<file path="src/rtl/io_step_sequencer.sv">
`default_nettype none
// ============================================================================
//  Module      : io_step_sequencer
//  Description : Hardwired control-step sequencer for the RISC datapath.
//                Walks the instruction fetch (T0-T2) and the IN/OUT execute
//                step (T3), driving the datapath control strobes directly.
//                T1 stalls on memory wait states; T3 waits on the port
//                handshake, bounded by WAIT_MAX cycles.
//                Optional retired-instruction counter: define ICOUNT_EN.
//  Revision    : 1.0 - initial release
// ============================================================================
module io_step_sequencer #(
    parameter int               OPC_W    = 5,
    parameter logic [OPC_W-1:0] OPC_IN   = 5'b10110,
    parameter logic [OPC_W-1:0] OPC_OUT  = 5'b10111,
    parameter int               WAIT_MAX = 16,
    parameter int               CNT_W    = 16
) (
    input  logic             clock,
    input  logic             clear,
    input  logic             run,
    input  logic [OPC_W-1:0] opcode,
    input  logic             mem_ready,
    input  logic             in_valid,
    input  logic             out_ready,
    output logic             PCout,
    output logic             IncPC,
    output logic             MARin,
    output logic             ZLowIn,
    output logic             Zlowout,
    output logic             PCin,
    output logic             Read,
    output logic             MDRin,
    output logic             MDRout,
    output logic             IRin,
    output logic             Gra,
    output logic             Rin,
    output logic             Rout,
    output logic             InPortout,
    output logic             OutPortin,
    output logic [2:0]       step,
`ifdef ICOUNT_EN
    output logic [CNT_W-1:0] icount,
`endif
    output logic             busy,
    output logic             illegal,
    output logic             timeout
);

    localparam logic [2:0] c_ST_IDLE = 3'd0;
    localparam logic [2:0] c_ST_T0   = 3'd1;
    localparam logic [2:0] c_ST_T1   = 3'd2;
    localparam logic [2:0] c_ST_T2   = 3'd3;
    localparam logic [2:0] c_ST_T3   = 3'd4;

    // Wait counter must be able to hold WAIT_MAX itself.
    localparam int                  c_WCNT_W   = $clog2(WAIT_MAX + 1);
    localparam logic [c_WCNT_W-1:0] c_WAIT_MAX = c_WCNT_W'(WAIT_MAX);

    logic [2:0]          r_state;
    logic [2:0]          w_next_state;
    logic [c_WCNT_W-1:0] r_wait_cnt;
    logic                r_illegal;
    logic                r_timeout;

    logic w_is_in;
    logic w_is_out;
    logic w_legal;
    logic w_hs;
    logic w_wait_done;
    logic w_in_t3;
    logic w_t3_exit;

    // Opcode decode and T3 handshake qualification; a met handshake always
    // takes priority over an expiring wait counter.
    always_comb begin
        w_is_in     = (opcode == OPC_IN);
        w_is_out    = (opcode == OPC_OUT);
        w_legal     = w_is_in | w_is_out;
        w_hs        = (w_is_in & in_valid) | (w_is_out & out_ready);
        w_wait_done = (r_wait_cnt == c_WAIT_MAX);
        w_in_t3     = (r_state == c_ST_T3);
        w_t3_exit   = w_in_t3 & (w_hs | ~w_legal | w_wait_done);
    end

    // Next-state logic; run only matters in IDLE and at the T3 exit.
    always_comb begin
        w_next_state = r_state;
        case (r_state)
            c_ST_IDLE: if (run) w_next_state = c_ST_T0;
            c_ST_T0:   w_next_state = c_ST_T1;
            c_ST_T1:   if (mem_ready) w_next_state = c_ST_T2;
            c_ST_T2:   w_next_state = c_ST_T3;
            c_ST_T3:   if (w_t3_exit) w_next_state = run ? c_ST_T0 : c_ST_IDLE;
            default:   w_next_state = c_ST_IDLE;
        endcase
    end

    // State, T3 wait counter and sticky error flags.
    always_ff @(posedge clock or posedge clear) begin
        if (clear) begin
            r_state    <= c_ST_IDLE;
            r_wait_cnt <= '0;
            r_illegal  <= 1'b0;
            r_timeout  <= 1'b0;
        end else begin
            r_state <= w_next_state;
            // T2 is the only predecessor of T3, so clearing here restarts
            // the count on every T3 entry.
            if (r_state == c_ST_T2) begin
                r_wait_cnt <= '0;
            end else if (w_in_t3 && !w_t3_exit) begin
                r_wait_cnt <= r_wait_cnt + c_WCNT_W'(1);
            end
            if (w_in_t3 && !w_legal) begin
                r_illegal <= 1'b1;
            end
            if (w_in_t3 && w_legal && !w_hs && w_wait_done) begin
                r_timeout <= 1'b1;
            end
        end
    end

`ifdef ICOUNT_EN
    logic [CNT_W-1:0] r_icount;

    // Count only instructions that retired through a completed handshake.
    always_ff @(posedge clock or posedge clear) begin
        if (clear) begin
            r_icount <= '0;
        end else if (w_in_t3 && w_hs) begin
            r_icount <= r_icount + CNT_W'(1);
        end
    end

    assign icount = r_icount;
`endif

    // Control strobe decode from the registered state plus live qualifiers.
    always_comb begin
        PCout     = 1'b0;
        IncPC     = 1'b0;
        MARin     = 1'b0;
        ZLowIn    = 1'b0;
        Zlowout   = 1'b0;
        PCin      = 1'b0;
        Read      = 1'b0;
        MDRin     = 1'b0;
        MDRout    = 1'b0;
        IRin      = 1'b0;
        Gra       = 1'b0;
        Rin       = 1'b0;
        Rout      = 1'b0;
        InPortout = 1'b0;
        OutPortin = 1'b0;
        case (r_state)
            c_ST_T0: begin
                PCout  = 1'b1;
                MARin  = 1'b1;
                IncPC  = 1'b1;
                ZLowIn = 1'b1;
            end
            c_ST_T1: begin
                Zlowout = 1'b1;
                Read    = 1'b1;
                MDRin   = 1'b1;
                // Loads the incremented PC once, on the cycle T1 completes.
                PCin    = mem_ready;
            end
            c_ST_T2: begin
                MDRout = 1'b1;
                IRin   = 1'b1;
            end
            c_ST_T3: begin
                if (w_is_in && in_valid) begin
                    Gra       = 1'b1;
                    Rin       = 1'b1;
                    InPortout = 1'b1;
                end
                if (w_is_out && out_ready) begin
                    Gra       = 1'b1;
                    Rout      = 1'b1;
                    OutPortin = 1'b1;
                end
            end
            default: ;
        endcase
    end

    assign step    = r_state;
    assign busy    = (r_state != c_ST_IDLE);
    assign illegal = r_illegal;
    assign timeout = r_timeout;

endmodule
`default_nettype wire
</file>
<file path="config.mk">
export PLATFORM = asap7
export DESIGN_NAME = io_step_sequencer
export DESIGN_NICKNAME = d
export VERILOG_FILES = /design/src/rtl/io_step_sequencer.sv
export SDC_FILE = /design/constraint.sdc
export NUM_CORES = 1
export LEC_CHECK = 0
export ABC_AREA = 1
export CORE_MARGIN = 3
export CORE_UTILIZATION = 35
export CORNER = WC
export CTS_CLUSTER_DIAMETER = 8
export CTS_CLUSTER_SIZE = 40
export DETAILED_ROUTE_END_ITERATION = 10
export DONT_BUFFER_PORTS = 1
export SLEW_MARGIN = 20
export SYNTH_ARGS = -nofsm -noshare
export SYNTH_HDL_FRONTEND = slang
export SYNTH_SLANG_ARGS = --single-unit
</file>
<file path="constraint.sdc">
# times in ps, capacitances in fF
create_clock -name clock -period 785 [get_ports clock]
set_input_delay 39.25 -clock clock [delete_from_list [all_inputs] [get_ports clock]]
set_output_delay 39.25 -clock clock [all_outputs]
set_load 10 [all_outputs]
</file>
**Word-level counts from Yosys, hierarchy flattened**

Index checks and enable logic that the tools add are counted.

- Eq/ne operators: 10
- Reduce and logical (&&, ||, !) cells: 14
- Bitwise gates (word level): 8
- Muxes and demuxes: 17
- $add $sub $neg: 1

Operators by type and width:

| cell | count |
|---|---|
| $eq 5x5->1 const B | 3 |
| $pmux 3 s5 | 1 |
| $mux 1 | 11 |
| $mux 5 | 2 |
| $mux 3 | 3 |
| $logic_and 1x1->1 | 7 |
| $eq 3x2->1 const B | 2 |
| $add 5x1->5 const B | 1 |
| $ne 2x2->1 const B | 2 |
| $or 1x1->1 | 4 |
| $and 1x1->1 | 3 |
| $eq 3x1->1 const B | 1 |
| $eq 3x3->1 const B | 1 |
| $logic_not 1->1 | 3 |
| $logic_not 3->1 | 1 |
| $reduce_and 3->1 | 1 |
| $reduce_bool 3->1 | 1 |
| $ne 2x1->1 const B | 1 |
| $reduce_bool 2->1 | 1 |
| $not 1->1 | 1 |

- Bits of input ports: 11
- Register bits after elaboration: 10
- Output and inout bits: 21

**Depth between registers and ports, before layout**

Gate-level depths: netlist of the first run.

- Depth after elaboration: 10
- Gate-level depth with buffers: 7
- Depth with buffers taken out: 7

**Worst setup path before layout of the first run**

OpenSTA, ideal clock, no wires.

- Path type: register -> output
- Start point: register r_state[0], in the netlist step[0]
- End point: output port MARin
- Cell stages (with the launch flop): 4
- Buffers on the path: 1
- Path slack: 348.9 ps
- Data required time: 745.8 ps
- Arrival: 396.9 ps
- Path through: DFFASRHQNx1 -> INVx3 -> AND3x1 -> BUFx2

- Longest elaborated chain between the ends: 2

RTL lines:

| item | RTL line | source |
|---|---|---|
| start, declared | 60 | `logic [2:0] r_state;` |
| start signal, assigned | 102 | `r_state <= c_ST_IDLE;` |
| start signal, assigned | 107 | `r_state <= w_next_state;` |
| $eq 3x1->1 | - |  |
| $mux 1 | - |  |
| end, declared | 28 | `output logic MARin,` |

No other way between the ends.

**Worst setup path after layout of the first run**

- Start point: register r_state[0], in the netlist step[0]
- End point: output port IRin

- Longest elaborated chain between the ends: 2

RTL lines:

| item | RTL line | source |
|---|---|---|
| $eq 3x2->1 | 156 | `case (r_state)` |
| $mux 1 | 156 |  |
| end, declared | 35 | `output logic IRin,` |

No other way between the ends.

==> flow_summary.toml, run 1 <==
[status]
status = "completed"

[routing]
routedWlPerCell_um = 1.72
wl_um = 243
vias = 710
viasPerCell = 5.04
drt-initial-drc-count = 4
drtPass1Iterations = 2
drcViolationCount = 0
detail-route-antenna-nets = 0

[clock_tree]
htreeDepth = 1
cts-root-buf = "BUFx2"
clkSinkCount = 10
cts-resized-gates = 0
clock_latency_ps = 57
cts.clk_slew.worst_paths_ps = 28
ctsHoldBuffers = 1
cts_tree = "done"
post-cts-setup-buffers = 0
cts_made_buffers = 3
cts_buffer_depth = 2

[finish]
finalNonFillerCells = 141
nets = 114
stdcell_area_um2 = 13.1
mostFrequentLayoutCells = "12 x NAND2x1, 12 x NOR2x1, 12 x INVx1"
post_route_cells_drive_above_1_share_pct = 25.7
antenna_cells = 0
syn_to_final_growth_pct = 9.14

[setup_path]
worstReg2RegEnd = "step[2]$_DFFE_PP0P_"
reg2regPathDepth = 4
path_max_fanout = 4
cpPeakStageDelay_ps = 136
required_ps = 746
reg2reg_from = "step[0]$_DFFE_PP0P_"
path_cells = "INVx3, AND3x1, BUFx2"
reg2reg_slack_ps = 318
worst-path-buf-inv = 2
cp-start-kind = "register"
crit_type = "reg -> out"
critPathSlowestCell = "AND3x1"
arrival_ps = 487
endpoint_kind = "output pin"
crit_family = "buffers and inverters"

[sta]
fmax_mhz = 1900
finalMaxSlewViolations = 0
relSlewSlack_pct = 24.7
tightest_slew_ps = 241
finalCriticalPeriod_ps = 526
setup_viol = 0
period_share_pct = 67.0
skew_ps = 3.29
tns_ps = 0
rsz0062_at_grt = "no"
hold_viol_final = 0

[pwr]
power_density_nw_per_um2 = 6270
ir_drop_uv = 6870
p_leak_uw = 0.129

[synthesis]
synth_cell_type_count = 27
synth_area_leader_cell = "DFFASRHQNx1"
avgSynthCellArea_um2 = 0.126
yosysTopAreaCellShare_pct = 31.7
ys_seq_elements = 10
synth_area_leaders = "DFFASRHQNx1 32%, NAND2x1 8.8%, NOR2x1 8.8%"
seq_area_frac_synth_pct = 31.7
synthesis.area_um2 = 12.0
ys_warn_count = 1
netlist_instances = 95

[min_path]
hold_depth = 3
hold_class = "in -> reg"
hold_start = "run"
hold_end = "step[0]$_DFFE_PP0P_"

[floorplanning]
dieArea_um2 = 140
ios = 32
fp.dieH_um = 11.8
die_w_um = 11.8
initial_core_util_pct = 38.4
rows = 20
core_um2 = 31.2

[job]
drv_cap = 0

[global_routing]
grt_pass1_vias = 676
grt_pass1_wl_um = 364
grt-ovfl-total = 0
grt_use_total_pct = 2.15
grt_max_degree = 11

[place]
dp.cells = 137
gp_congestion = 0.446
placed_area_um2 = 12.8
portBuffers = 0
dp_hpwl_um = 215
## cell families after synthesis
family	Yosys count	share of synthesized area, %
flops	10	31.7
other cells	1	0.365
xor+xnor	2	2.68
buf+inv	27	15.8
compound gates	11	10.1
simple gates	44	39.3
## worst max-delay path by stage
stage	from	end	slack, ps	cells past startpoint
2_1_floorplan	step[0]$_DFFE_PP0P_	MARin	349	3
3_3_place_gp	step[0]$_DFFE_PP0P_	step[2]$_DFFE_PP0P_	321	4
3_5_place_dp	step[0]$_DFFE_PP0P_	step[2]$_DFFE_PP0P_	316	4
4_1_cts	step[0]$_DFFE_PP0P_	IRin	252	3
5_1_grt	step[0]$_DFFE_PP0P_	IRin	244	3
6_report	step[0]$_DFFE_PP0P_	IRin	259	3
## power by group
part	total (uW)	internal, uW	switching (uW)
logic	57.7	10.5	47.1
registers	17.3	12.2	5.10
clock network	6.81	3.06	3.75
total	81.9	25.8	56.0
## Yosys cell counts
cell type,number
NOR3x2,1
AND3x1,4
OAI21x1,6
XNOR2x2,1
XOR2x2,1
BUFx12f,1
TIEHIx1,1
INVx1,12
OR2x2,1
NAND3x2,1
NOR2x1,12
AO21x1,2
INVx3,2
NOR3x1,2
BUFx6f,1
OA21x2,1
AND2x2,4
NAND2x1,12
INVx6,1
INVx2,2
AOI21x1,2
NAND3x1,1
NAND2x2,3
DFFASRHQNx1,10
BUFx2,8
OR3x1,2
NOR2x2,1
## final cells by class
cell class / count / area (um^2)
inverter: 17 / 0.904
multi-input combinational: 57 / 6.24
sequential: 10 / 3.79
tap: 40 / 1.17
clock buffer: 3 / 0.219
fill: 163 / 18.1
timing repair buffer: 4 / 0.306
tie: 10 / 0.437
## layer usage
layer / routed length [um] / vias up / global-route usage [%]
M2: 84 / 367 / 3.96
M1: - / 280 / -
M6: 0 / 0 / 0
M4: 33 / 27 / 1.96
M3: 101 / 36 / 3.71
M5: 22 / 0 / 1.08
M7: 0 / - / 0
## registers in the layout, summed over array words and instances, names as in the netlist
signal,count
illegal,1
r_wait_cnt,5
step,3
timeout,1
## tightest hold or removal path, delay by kind of cell
| family | cells | cell delay, ps |
|---|---|---|
| simple gates | 1 | 25 |
| compound gates | 1 | 12 |
| buf+inv | 1 | 10 |
## per-stage QoR
| step | setup slack (ps) | hold WS, ps | util (%) | total power [uW] |
|---|---|---|---|---|
| final | 259 | 4.87 | 41.9 | 81.9 |
| after global routing | 244 | 2.53 | 41.9 | 84.7 |
| after CTS | 252 | 2.76 | 41.9 | 82.8 |
| after detailed placement | 316 | 55.1 | 40.9 | 75.9 |
| after global placement | 321 | 54.9 | 40.9 | 75.6 |
| after floorplan | 349 | 43.9 | - | 78.3 |
(Power assumes the default switching activity.)
==> run 2: changes to the inputs <==
clock period = 500 ps   (was 785 ps; I/O delays follow)
==> flow_summary.toml, run 2 (synthesized netlist as in run 1, its figures left out) <==
[status]
status = "completed"

[floorplanning]
initial_core_util_pct = 38.4
fp.dieH_um = 11.8
dieArea_um2 = 140
die_w_um = 11.8
ios = 32
rows = 20
core_um2 = 31.2

[finish]
mostFrequentLayoutCells = "13 x BUFx2, 12 x NAND2x1, 12 x NOR2x1, 12 x INVx1"
final_common_cell = "BUFx2"
antenna_cells = 0
post_route_cells_drive_above_1_share_pct = 31.2
regMostFlops = "r_wait_cnt"
syn_to_final_growth_pct = 15.1
finalNonFillerCells = 149
largest_register_ffs = 5
nets = 121

[global_routing]
grt_use_total_pct = 2.18
grt_max_degree = 11
grt-ovfl-total = 0
grt_pass1_wl_um = 371
grt_pass1_vias = 715

[routing]
viasPerCell = 4.91
drt-initial-drc-count = 8
routedWlPerCell_um = 1.59
dr_wl_m3_um = 98
wirelength_m2_um = 72
drtPass1Iterations = 2
detail-route-antenna-nets = 0
vias = 731
wl_um = 237
wl_m4_um = 39
drcViolationCount = 0

[pwr]
ir_drop_uv = 10200
p_leak_uw = 0.143
power_density_nw_per_um2 = 9930

[clock_tree]
cts_buffer_depth = 2
post-cts-setup-buffers = 0
cts_made_buffers = 3
cts.clk_slew.worst_paths_ps = 31
clkSinkCount = 10
htreeDepth = 1
cts_tree = "done"
cts-root-buf = "BUFx2"
clock_latency_ps = 58
cts-resized-gates = 0
ctsHoldBuffers = 3

[place]
dp_hpwl_um = 213
dp.cells = 141
portBuffers = 0
gp_congestion = 0.439

[setup_path]
reg2reg_slack_ps = 115
path_max_fanout = 6
arrival_ps = 440
endpoint_kind = "output pin"
required_ps = 475
crit_type = "reg -> out"
cp-start-kind = "register"

[sta]
finalMaxSlewViolations = 0
relSlewSlack_pct = 26.8
finalCriticalPeriod_ps = 465
skew_ps = 3.65
hold_viol_final = 0
period_share_pct = 92.9
tns_ps = 0
rsz0062_at_grt = "no"
setup_viol = 0
fmax_mhz = 2150
tightest_slew_ps = 234

[job]
drv_cap = 0

[min_path]
hold_class = "in -> async"
-- run 2: changes by cell type in the layout (fill, tap and decap cells not counted) --
cell and delta:
BUFx2 +7, BUFx3 -1, BUFx5 +1, BUFx8 +1
-- run 2: area by class of cell --
| type | instances | area, um^2 |
|---|---|---|
| multi-input combinational | 57 | 6.24 |
| tap | 40 | 1.17 |
| timing repair buffer | 11 | 0.846 |
| clock buffer | 4 | 0.394 |
| sequential | 10 | 3.79 |
| tie | 10 | 0.437 |
| inverter | 17 | 0.904 |
| fill | 178 | 17.4 |
-- run 2: critical path, stage by stage, from the launching register on --
cell	delay (ps)
DFFASRHQNx1	149
NAND2x2	52
NOR2x2	28
NAND2x2	45
NOR2x1	23
BUFx2	80
-- run 2: worst paths after layout --
| kind | from | to | depth (start not counted) |
|---|---|---|---|
| setup / recovery | step[1]$_DFFE_PP0P_ | InPortout | 5 |
| hold / removal | clear | r_wait_cnt[3]$_DFFE_PP0P_ | 3 |
| setup reg to reg | step[2]$_DFFE_PP0P_ | r_wait_cnt[4]$_DFFE_PP0P_ | 6 |
| hold reg to reg | r_wait_cnt[1]$_DFFE_PP0P_ | r_wait_cnt[1]$_DFFE_PP0P_ | 1 |
| max in group asynchronous | clear | step[1]$_DFFE_PP0P_ | 3 |
| min in group clock | opcode[2] | illegal$_DFFE_PP0P_ | 4 |
-- run 2: through the flow --
step / instance area (um^2) / hold WS [ps] / power [uW] / setup WS [ps] / util [%]
after CTS: 13.7 / 0.400 / 138 / 32.0 / 43.9
after floorplan: 12.4 / 29.6 / 123 / 78.1 / -
final: 13.8 / 3.77 / 137 / 35.4 / 44.2
after global routing: 13.8 / 1.26 / 142 / 16.2 / 44.2
after global placement: 13.1 / 38.5 / 121 / 107 / 42.0
after detailed placement: 13.1 / 39.9 / 122 / 102 / 42.0
-- run 2: per-layer routing --
metal | vias to the layer above | track usage (%) | part of all wire, %
M7 | - | 0 | 0
M6 | 0 | 0 | 0
M3 | 41 | 3.69 | 41
M1 | 294 | - | -
M2 | 370 | 3.63 | 30
M5 | 0 | 1.55 | 11
M4 | 26 | 2.08 | 16
-- run 2: report_power, final --
group	switching, uW	leakage (uW)	total [uW]	internal [uW]
sequential	7.89	0.0205	27.1	19.2
clock	6.47	0.00613	16.5	10.0
combinational	74.4	0.116	93.2	18.7
total	88.8	0.143	137	47.9
==> run 3: changes to the inputs <==
REMOVE_ABC_BUFFERS = 1   (was not set)
==> flow_summary.toml, run 3 (synthesized netlist as in run 1, its figures left out) <==
[status]
status = "completed"

[clock_tree]
cts_made_buffers = 3
cts-resized-gates = 0
clkSinkCount = 10
clock_latency_ps = 57
cts-root-buf = "BUFx2"
cts.clk_slew.worst_paths_ps = 28
cts_buffer_depth = 2
cts_tree = "done"
htreeDepth = 1

[sta]
tns_ps = 0
skew_ps = 3.52
period_share_pct = 92.6
setup_viol = 0
rsz0062_at_grt = "no"
fin_hold_ws_ps = 3.48
finalCriticalPeriod_ps = 463
fmax_mhz = 2160
hold_viol_final = 0
fin_ws_ps = 37.0
relSlewSlack_pct = 27.0
tightest_slew_ps = 234
finalMaxSlewViolations = 0

[setup_path]
cp-start-kind = "register"
crit_type = "reg -> out"
endpoint_kind = "output pin"
crit_top_cell = "NAND2x2"
cpPeakStageDelay_ps = 148
required_ps = 475
arrival_ps = 438
crit_family = "simple AND/OR/NAND/NOR gates"
path_cells = "NAND2x2, NOR2x2, NAND2x2, NOR2x1, BUFx2"
path_max_fanout = 6
worst-path-buf-inv = 1
critPathSlowestCell = "DFFASRHQNx1"

[pwr]
p_leak_uw = 0.137
power_density_nw_per_um2 = 9650
ir_drop_uv = 7880

[place]
portBuffers = 0
dp_hpwl_um = 210
place_ws_ps = 101
gp_congestion = 0.449

[routing]
wl_um = 233
drt-initial-drc-count = 15
drcViolationCount = 0
wirelength_m2_um = 90
vias = 711
drtPass1Iterations = 4
wl_m4_um = 25
dr_wl_m3_um = 98
routedWlPerCell_um = 1.60
viasPerCell = 4.87
detail-route-antenna-nets = 0

[global_routing]
grt_pass1_wl_um = 357
grt-ovfl-total = 0
grt_pass1_vias = 716
grt_use_total_pct = 2.11
grt_max_degree = 11

[job]
drv_cap = 0

[finish]
fillers = 158
syn_to_final_growth_pct = 12.4
final_core_util_pct = 43.1
multi_input_area_um2 = 6.24
antenna_cells = 0
largest_register_ffs = 5
mostFrequentLayoutCells = "12 x NAND2x1, 12 x NOR2x1, 12 x INVx1"
nets = 119
regMostFlops = "r_wait_cnt"
post_route_cells_drive_above_1_share_pct = 29.2
register_area_um2 = 3.79

[floorplanning]
fp.dieH_um = 11.8
die_w_um = 11.8
core_um2 = 31.2
initial_core_util_pct = 38.4
dieArea_um2 = 140
rows = 20
ios = 32

[min_path]
hold_class = "in -> async"
==> run 3: cell count changes in the layout (fill, tap and decap cells not counted), sizes merged <==
cell,before,now
BUF,15,12
==> run 3: cell type report <==
class	count	area share (%)
well taps	40	8.67
flip-flops and latches	10	28.2
clock buffers	3	1.63
repair buffers	9	5.20
multi-input cells	57	46.4
inverters	17	6.72
tie cells	10	3.25
==> run 3: stage by stage <==
stage | total power (uW) | cells | area [um^2]
floorplan | 110 | 94 | 11.4
global placement | 120 | 140 | 13.0
detailed placement | 120 | 140 | 13.0
CTS | 131 | 146 | 13.5
global route | 134 | 146 | 13.5
finish | 130 | 146 | 13.5
==> run 3: routing by layer <==
layer  track usage (%)  share of wire [%]  vias to the layer above
M7                   0                  0                        -
M6                   0                  0                        0
M5                1.11                7.7                        0
M4                1.44                 11                       17
M3                3.69                 42                       47
M2                4.20                 39                      358
M1                   -                  -                      289
==> run 3: worst min-delay path, delay by kind of cell <==
family | cells | cell delay (ps)
buffers and inverters | 3 | 80
==> run 3: report_power, final <==
| group | total, uW | switching, uW | internal, uW | leakage [uW] |
|---|---|---|---|---|
| Clock | 10.7 | 5.92 | 4.80 | 0.00283 |
| Combinational | 92.1 | 74.0 | 18.0 | 0.114 |
| Sequential | 27.1 | 7.85 | 19.2 | 0.0205 |
==> run 3: path summary, 6_finish.rpt <==
path / startpoint / to / slack, ps / cells after the start
max reg2reg: step[2]$_DFFE_PP0P_ / r_wait_cnt[4]$_DFFE_PP0P_ / 118 / 6
min reg2reg: r_wait_cnt[1]$_DFFE_PP0P_ / r_wait_cnt[1]$_DFFE_PP0P_ / 91 / 1
min in group clock: opcode[3] / illegal$_DFFE_PP0P_ / 5 / 3
max: step[1]$_DFFE_PP0P_ / Rin / 37 / 5
max in group asynchronous: clear / r_wait_cnt[1]$_DFFE_PP0P_ / 471 / 3
min: clear / illegal$_DFFE_PP0P_ / 3 / 3
==> run 3: what timing repair did <==
action / in CTS / in global routing
hold buffers: 3 / 0
setup buffers: 0 / 0
endpoints found under the hold margin: 11 / 0
endpoints found under the setup margin: 0 / 0
